===== src/rtl/bcd_to_binary_seq.sv =====
// rtl/bcd_to_binary_seq.sv - sequential BCD-to-binary converter (reverse double-dabble, one bit per clock)
module bcd_to_binary_seq #(
    parameter int DIGITS = 2,
    parameter int BIN_W  = 7
) (
    input  logic                  clk,
    input  logic                  reset_n,
    input  logic                  in_valid,
    output logic                  in_ready,
    input  logic [4*DIGITS-1:0]   bcd_in,
    output logic                  out_valid,
    input  logic                  out_ready,
    output logic [BIN_W-1:0]      bin_out,
    output logic                  err
);

    localparam int BCD_W = 4 * DIGITS;
    localparam int CNT_W = $clog2(BIN_W + 1);
    localparam logic [CNT_W-1:0] LAST_STEP = CNT_W'(BIN_W - 1);

    function automatic longint pow10(input int n);
        longint r;
        r = 1;
        for (int i = 0; i < n; i++) begin
            r = r * 10;
        end
        return r;
    endfunction

    // The widest decimal value must fit in the binary result.
    if (DIGITS < 1 || DIGITS > 4) begin : g_bad_digits
        $fatal(1, "bcd_to_binary_seq: DIGITS must be in 1..4");
    end
    if ((longint'(1) << BIN_W) < pow10(DIGITS)) begin : g_bad_width
        $fatal(1, "bcd_to_binary_seq: BIN_W too small for DIGITS");
    end

    typedef enum logic [1:0] {
        S_IDLE    = 2'd0,
        S_CONVERT = 2'd1,
        S_DONE    = 2'd2
    } state_t;

    state_t             state;
    state_t             next_state;

    logic [BCD_W-1:0]   bcd_q;
    logic [BIN_W-1:0]   bin_q;
    logic [CNT_W-1:0]   cnt_q;
    // Set when the accepted word had a non-decimal digit: CONVERT then
    // lasts exactly one cycle and DONE is entered with err=1, so the error
    // result appears one edge after acceptance and err/bin_out still only
    // change on the DONE entry edge.
    logic               bad_q;

    logic               input_bad;
    logic [BCD_W-1:0]   shift_bcd;
    logic [BIN_W-1:0]   shift_bin;
    logic [BCD_W-1:0]   corr_bcd;
    logic               last_step;

    // Flag any input digit outside 0..9.
    always_comb begin
        input_bad = 1'b0;
        for (int d = 0; d < DIGITS; d++) begin
            if (bcd_in[4*d +: 4] > 4'd9) begin
                input_bad = 1'b1;
            end
        end
    end

    // One right shift of the concatenated {bcd, bin} pair.
    assign shift_bcd = bcd_q >> 1;
    assign shift_bin = {bcd_q[0], bin_q[BIN_W-1:1]};

    // Undo the halving error on every digit that came out as 8 or more.
    always_comb begin
        corr_bcd = '0;
        for (int d = 0; d < DIGITS; d++) begin
            if (shift_bcd[4*d +: 4] >= 4'd8) begin
                corr_bcd[4*d +: 4] = shift_bcd[4*d +: 4] - 4'd3;
            end else begin
                corr_bcd[4*d +: 4] = shift_bcd[4*d +: 4];
            end
        end
    end

    assign last_step = bad_q || (cnt_q == LAST_STEP);

    // State register.
    always_ff @(posedge clk or negedge reset_n) begin
        if (!reset_n) begin
            state <= S_IDLE;
        end else begin
            state <= next_state;
        end
    end

    // Next-state logic.
    always_comb begin
        next_state = state;
        case (state)
            S_IDLE: begin
                if (in_valid) begin
                    next_state = S_CONVERT;
                end
            end
            S_CONVERT: begin
                if (last_step) begin
                    next_state = S_DONE;
                end
            end
            S_DONE: begin
                if (out_ready) begin
                    next_state = S_IDLE;
                end
            end
            default: next_state = S_IDLE;
        endcase
    end

    // Handshake outputs decoded from the state.
    always_comb begin
        in_ready  = 1'b0;
        out_valid = 1'b0;
        case (state)
            S_IDLE:  in_ready  = 1'b1;
            S_DONE:  out_valid = 1'b1;
            default: begin
                in_ready  = 1'b0;
                out_valid = 1'b0;
            end
        endcase
    end

    // Datapath: capture, shift/correct per step, publish result on DONE entry.
    always_ff @(posedge clk or negedge reset_n) begin
        if (!reset_n) begin
            bcd_q   <= '0;
            bin_q   <= '0;
            cnt_q   <= '0;
            bad_q   <= 1'b0;
            bin_out <= '0;
            err     <= 1'b0;
        end else begin
            case (state)
                S_IDLE: begin
                    if (in_valid) begin
                        bin_q <= '0;
                        cnt_q <= '0;
                        if (input_bad) begin
                            bad_q <= 1'b1;
                            bcd_q <= '0;
                        end else begin
                            bad_q <= 1'b0;
                            bcd_q <= bcd_in;
                        end
                    end
                end
                S_CONVERT: begin
                    if (bad_q) begin
                        bad_q   <= 1'b0;
                        bin_out <= '0;
                        err     <= 1'b1;
                    end else begin
                        bcd_q <= corr_bcd;
                        bin_q <= shift_bin;
                        cnt_q <= cnt_q + CNT_W'(1);
                        if (cnt_q == LAST_STEP) begin
                            bin_out <= shift_bin;
                            err     <= 1'b0;
                        end
                    end
                end
                default: begin
                    bcd_q <= bcd_q;
                end
            endcase
        end
    end

`ifndef SYNTHESIS
    // Every BCD bit must have been shifted into the binary side by the last step.
    always @(posedge clk) begin
        if (reset_n && state == S_CONVERT && !bad_q && cnt_q == LAST_STEP) begin
            assert (corr_bcd == '0);
        end
    end
`endif

endmodule


===== config.mk =====
export PLATFORM = asap7
export DESIGN_NAME = bcd_to_binary_seq
export DESIGN_NICKNAME = d
export VERILOG_FILES = /design/src/rtl/bcd_to_binary_seq.sv
export SDC_FILE = /design/constraint.sdc
export NUM_CORES = 1
export LEC_CHECK = 0
export BUFFER_PORTS_ARGS = -buffer_cell BUFx2_ASAP7_75t_R
export CORE_MARGIN = 0.75
export CORE_UTILIZATION = 46
export CORNER = TC
export DETAILED_ROUTE_END_ITERATION = 10
export HOLD_SLACK_MARGIN = 12.0
export PLACE_DENSITY = 0.7
export SYNTH_ARGS = -nofsm -noshare
export SYNTH_HDL_FRONTEND = slang
export SYNTH_SLANG_ARGS = --single-unit

===== constraint.sdc =====
# times in ps, capacitances in fF
create_clock -name clk -period 220 [get_ports clk]
set_input_delay 66 -clock clk [delete_from_list [all_inputs] [get_ports clk]]
set_output_delay 66 -clock clk [all_outputs]
set_load 2 [all_outputs]

==> run_results.csv, run 1 <==
group,metric,value,unit
finish,final_core_util,65.98,%
floorplan,die_h,8.385,µm
floorplan,row_count,25,
worst_setup_path,crit_path_cell_trace,"BUFx6f -> AND2x4 -> BUFx6f",
finish,instances_no_fill,272,
place,numPortBuffers,21,
finish,nets,236,
worst_setup_path,cpMostUsedCell,"BUFx6f",
clock_network,numCtsBuffers,3,
worst_setup_path,crit_buf_inv,2,
clock_network,cts.clk_slew.worst_paths,45,ps
worst_setup_path,critPathTopFamily,"flip-flops",
synth,synthDistinctLibCells,27,
timing,hold_viol,0,
timing,tightest_slew,124.6,ps
timing,timing.fmax,3810,MHz
flow_run,drv_cap,0,
clock_network,cts.sinks,28,
timing,setup_ws,-42.47,ps
synth,mappedNetlistArea,21.81,µm²
worst_setup_path,critPathArrivalTime,196,ps
worst_setup_path,start_kind,"register",
place,place_inst,247,
timing,min_period,262.5,ps
grt,grt_pass1_vias,1544,
synth,syn_inst,137,
clock_network,cts.path.max_buffers,2,
drt,wl_per_cell,1.563,µm
grt,grt_pass1_wl,698,µm
drt,dr_total_vias,1608,
timing,drv_slew,0,
synth,synth-main-ff-cell,"DFFASRHQNx1",
drt,drc,0,
floorplan,core,46.29,µm²
grt,overflow,0,
floorplan,die_w,8.385,µm
floorplan,io_pins,22,
worst_setup_path,cp-end-kind,"primary output",
drt,drtIter0Drc,57,
finish,syn2layout_area_growth,40.04,%
drt,ant_nets,0,
place,dp_hpwl,296.6,µm
synth,synth-seq-area-share,48.66,%
clock_network,postCtsHoldBufs,0,
timing,rsz0062_at_grt,"yes",
finish,drive_above_1_share,42.34,%
timing,setup_viol,31,
clock_network,insertion_delay,52,ps
floorplan,start_util,47.12,%
min_path,hp-class,"in -> async",
finish,n_fill_cell,222,
power_and_ir_drop,p_per_area,31240,nW/µm²
outcome,violations,"setup timing",
floorplan,dieArea,70.31,µm²
timing,fin_crit_sh,119.3,%
worst_setup_path,critical_path_class,"reg -> out",
finish,multiInputGateArea,9.871,µm²
timing,relSlewSlack,61.05,%
synth,async_flop_share,100.0,%
worst_setup_path,critical_path.max_fanout,3,
finish,antenna_cells,0,
power_and_ir_drop,leakagePower,0.02429,µW
clock_network,htreeDepth,1,
clock_network,cts_tree,"built",
timing,clock_skew,5.225,ps
synth,yosys_register_bits,28,
place,gp_congestion,0.5084,
clock_network,root_buffer,"BUFx2",
place,placed_area,26.77,µm²
grt,track_usage,7.939,%
power_and_ir_drop,total_power,954.2,µW
finish,mostFrequentLayoutCells,"BUFx3 (36), DFFASRHQNx1 (28), TIEHIx1 (28)",
worst_setup_path,critPathRequiredTime,154,ps
drt,via_per_inst,5.912,
finish,seq_area,10.61,µm²
finish,final_area,30.55,µm²
worst_setup_path,slowest_stage,"DFFASRHQNx1",
synth,syn_avg_cell_area,0.1592,µm²
grt,grt_max_degree,29,
finish,final_common_cell,"BUFx3",
synth,yosys_warnings,1,
drt,dr.pass1.iters,3,
drt,wl,425,µm
power_and_ir_drop,vdd_drop_max,0.006103,V
worst_setup_path,slowest_delay,82,ps
outcome,status,"complete, but fails checks",
-- cell families (layout without fill, tap and decap cells) --
family                    count (synthesis)  after routing  synth area share [%]
AOI/OAI and AO/OA                        46             47                 26.60
xor gates and xnor gates                  1              1                0.7353
buffers and inverters                    27             84                 9.158
DFF                                      28             28                 48.66
other                                     1             28                0.2005
and+or+nand+nor                          34             34                 14.64
-- area by class of cell --
class / instances / area share [%]
tie: 28 / 4.010
multi-input combinational: 82 / 32.32
timing repair buffer: 62 / 20.48
sequential: 28 / 34.75
inverter: 19 / 2.959
clock buffer: 3 / 0.7160
tap: 50 / 4.773
-- path summary, 6_finish.rpt --
path | from | end | slack (ps) | depth (start not counted)
worst max-delay path | state[1] | in_ready | -42 | 3
worst min-delay path | reset_n | bin_out[5] | 25 | 1
worst max register to register | state[1] | bin_q[3] | -36 | 7
worst min register to register | bcd_q[6] | bcd_q[6] | 56 | 1
max in group asynchronous | reset_n | cnt_q[1] | 164 | 1
min in group clk | out_ready | state[1] | 31 | 3
-- flip-flops by register name (all words and copies together) (netlist names) --
signal   count
bin_q        6
bin_out      7
cnt_q        3
bcd_q        8
bad_q        1
state        2
err          1
-- layer usage --
layer  vias to the layer above  global-route usage, %  routed length (µm)
M1                         622                      -                   -
M2                         894                  16.96                 154
M3                          81                  17.65                 234
M4                          11                  1.924                  28
M5                           0                  1.832                   8
M6                           0                      0                   0
M7                           -                      0                   0
-- cell usage after synthesis, types with 2 or more instances --
cell | number | share of area (%)
AND2x2 | 4 | 1.6
AND3x1 | 7 | 2.8
AO21x1 | 3 | 1.2
AO32x1 | 4 | 2.1
AOI21x1 | 2 | 1.1
AOI22x1 | 5 | 3.3
BUFx12f | 2 | 2.4
BUFx2 | 2 | 0.67
BUFx3 | 2 | 0.80
BUFx6f | 2 | 1.3
DFFASRHQNx1 | 28 | 49
INVx1 | 17 | 3.4
INVx2 | 2 | 0.53
NAND2x1 | 3 | 1.2
NOR2x1 | 2 | 0.80
OA21x2 | 9 | 4.2
OAI21x1 | 10 | 5.3
OAI22x1 | 10 | 6.7
OR2x2 | 3 | 1.2
OR3x1 | 13 | 5.2
-- power breakdown --
part           internal (µW)  leakage, µW  switching, µW
registers                207      0.00441           55.0
logic                    346       0.0197            288
clock network           14.4     0.000205           42.9
total                    568       0.0243            386
-- timing repair --
item,in CTS,in global routing
gates resized for setup,25,11
cloned,1,0
pin swaps,2,16
setup buffers,12,9
setup endpoints to repair,25,35
-- metrics by stage --
stage / hold WS, ps / worst slack (ps) / setup TNS, ps
5_1_grt: 27.52 / -49.70 / -948.7
3_5_place_dp: 57.35 / -9.150 / -38.29
4_1_cts: 28.60 / -43.09 / -499.2
6_report: 25.40 / -42.47 / -692.1
2_1_floorplan: 44.84 / -17.01 / -25.93
3_3_place_gp: 56.66 / -3.467 / -17.42
Power figures use the tool's default switching activity.
==> run 2, diff against run 1 <==
--- a/config.mk
+++ b/config.mk
@@ -11,7 +11,8 @@
 export CORNER = TC
 export DETAILED_ROUTE_END_ITERATION = 10
 export HOLD_SLACK_MARGIN = 12.0
-export PLACE_DENSITY = 0.7
+export PLACE_DENSITY = 0.67
+export REMOVE_ABC_BUFFERS = 1
 export SYNTH_ARGS = -nofsm -noshare
 export SYNTH_HDL_FRONTEND = slang
 export SYNTH_SLANG_ARGS = --single-unit
==> constraint.sdc (replaced) <==
# times in ps, capacitances in fF
create_clock -name clk -period 320 [get_ports clk]
set_input_delay 96 -clock clk [delete_from_list [all_inputs] [get_ports clk]]
set_output_delay 96 -clock clk [all_outputs]
set_load 2 [all_outputs]
==> run 2 against run 1 <==
  * The flow now finishes without violations
  * Combinational power fell by 58%
  * Power fell by 47%
  * Cell count fell by 14%
  * Worst setup slack improved by 49 ps
  * Sequential share of layout area rose by 6.9 points
  * Clock-buffer cell count did not move
  * Sequential cell count did not move
  * Critical path type unchanged
  * Largest power group unchanged
==> run_results.csv, run 2 (synthesized netlist as in run 1, its figures left out) <==
group,metric,value,unit
outcome,status,"complete, no violations",
grt,grtUsagem4,1.624,%
drt,dr_total_vias,1439,
clock_network,insertion_delay,52,ps
worst_setup_path,rr_worst_depth,4,
flow_run,drv_cap,0,
floorplan,row_count,25,
timing,relSlewSlack,61.77,%
drt,wl_per_cell,1.477,µm
drt,drtIter0Drc,19,
clock_network,htreeDepth,1,
grt,grt_max_degree,29,
place,numPortBuffers,21,
clock_network,cts.sinks,28,
drt,dr.pass1.iters,3,
timing,hold_viol,0,
floorplan,die_h,8.385,µm
timing,tightest_slew,122.3,ps
drt,wl_m2,138,µm
grt,busiest_layer,"M2",
grt,grtUsagem3,13.12,%
finish,drive_above_1_share,28.65,%
worst_setup_path,critPathRequiredTime,224,ps
clock_network,cts.clk_slew.worst_paths,49,ps
timing,min_period,313.0,ps
floorplan,die_w,8.385,µm
clock_network,postCtsHoldBufs,0,
timing,rsz0062_at_grt,"no",
timing,drv_slew,0,
timing,clock_skew,5.024,ps
grt,grt_pass1_wl,575,µm
drt,wl,347,µm
clock_network,cts.path.max_buffers,2,
power_and_ir_drop,p_per_area,19890,nW/µm²
finish,top_regs,"bcd_q: 8 flops, bin_out: 7 flops, bin_q: 6 flops",
clock_network,numCtsBuffers,3,
timing,setup_viol,0,
finish,nets,198,
finish,largest_reg_flops,8,
grt,track_usage,6.512,%
drt,via_per_inst,6.123,
clock_network,root_buffer,"BUFx2",
power_and_ir_drop,leakagePower,0.01535,µW
floorplan,io_pins,22,
worst_setup_path,slowest_delay,102,ps
worst_setup_path,critical_path_class,"reg -> out",
grt,grt_pass1_vias,1269,
worst_setup_path,critical_path.max_fanout,8,
worst_setup_path,critPathTopFamily,"flip-flops",
floorplan,start_util,47.12,%
clock_network,cts_tree,"built",
min_path,hp-class,"in -> async",
grt,overflow,0,
finish,top_register,"bcd_q",
grt,m2_usage,15.21,%
timing,fin_crit_sh,97.81,%
drt,ant_nets,0,
worst_setup_path,cp-end-kind,"primary output",
place,dp_slack,37.29,ps
drt,drc,0,
drt,wl_m3,176,µm
power_and_ir_drop,vdd_drop_max,0.003828,V
worst_setup_path,crit_buf_inv,1,
place,dp_hpwl,267.5,µm
finish,mostFrequentLayoutCells,"DFFASRHQNx1 (28), TIEHIx1 (28), BUFx2 (24)",
finish,antenna_cells,0,
worst_setup_path,critPathArrivalTime,217,ps
floorplan,core,46.29,µm²
timing,timing.fmax,3195,MHz
place,gp_congestion,0.5063,
worst_setup_path,crit_path_cell_trace,"AND2x2 -> BUFx2",
drt,m4WireLength,24,µm
worst_setup_path,start_kind,"register",
floorplan,dieArea,70.31,µm²
timing,setup_ws,7.024,ps
finish,syn2layout_area_growth,16.84,%
timing,final.setup.tns,0,ps
worst_setup_path,path_depth,2,
worst_setup_path,slowest_stage,"DFFASRHQNx1",
clock_network,cts_resized,0,
[run 2: metal layers]
layer / share of wire [%] / vias to the layer above
M5: 2.0 / 0
M3: 51 / 73
M2: 40 / 811
M1: - / 543
M7: 0 / -
M4: 6.9 / 12
M6: 0 / 0
[run 2: final timing paths]
check | from | endpoint | slack, ps
min in group clk | bin_out[4] | bin_out[4] | 56
hold / removal | reset_n | bin_out[3] | 54
hold reg to reg | bin_out[4] | bin_out[4] | 56
setup reg to reg | state[0] | cnt_q[2] | 50
max in group asynchronous | reset_n | bcd_q[3] | 235
setup / recovery | state[0] | out_valid | 7
[run 2: layout make-up]
cell class | instances | area [µm²]
tap | 50 | 1.458
tie | 28 | 1.225
clock buffer | 3 | 0.2187
sequential | 28 | 10.61
inverter | 19 | 0.8602
timing repair buffer | 25 | 1.881
multi-input combinational | 81 | 9.156
clock inverter | 1 | 0.07290
fill | 271 | 20.81
[run 2: timing repair]
item                       CTS  global route
setup buffers                2             0
hold endpoints to repair     0             0
setup endpoints to repair    1             0
[run 2: power by group]
part	switching (µW)	internal, µW	leakage, µW
combinational	143	126	0.0107
sequential	52.2	143	0.00441
clock	31.8	11.2	0.000281
total	227	280	0.0154
[run 2: through the flow]
step                      power, µW  cells  instance area, µm²  utilization [%]  hold slack, ps
after floorplan               414.0    156               21.86                -           54.89
after global placement        459.6    229               25.02            54.05           56.54
after CTS                     508.3    235               25.49            55.06           55.57
after global routing          528.0    235               25.49            55.06           54.86
final                         507.0    235               25.49            55.06           54.35
after detailed placement      462.2    229               25.02            54.05           57.12
[run 2: worst reg2reg max path: cells and delay by family, from the launching register on]
family,cells,stage delay [ps]
AOI/OAI and AO/OA,1,65
and+or+nand+nor,3,91
DFF,1,102
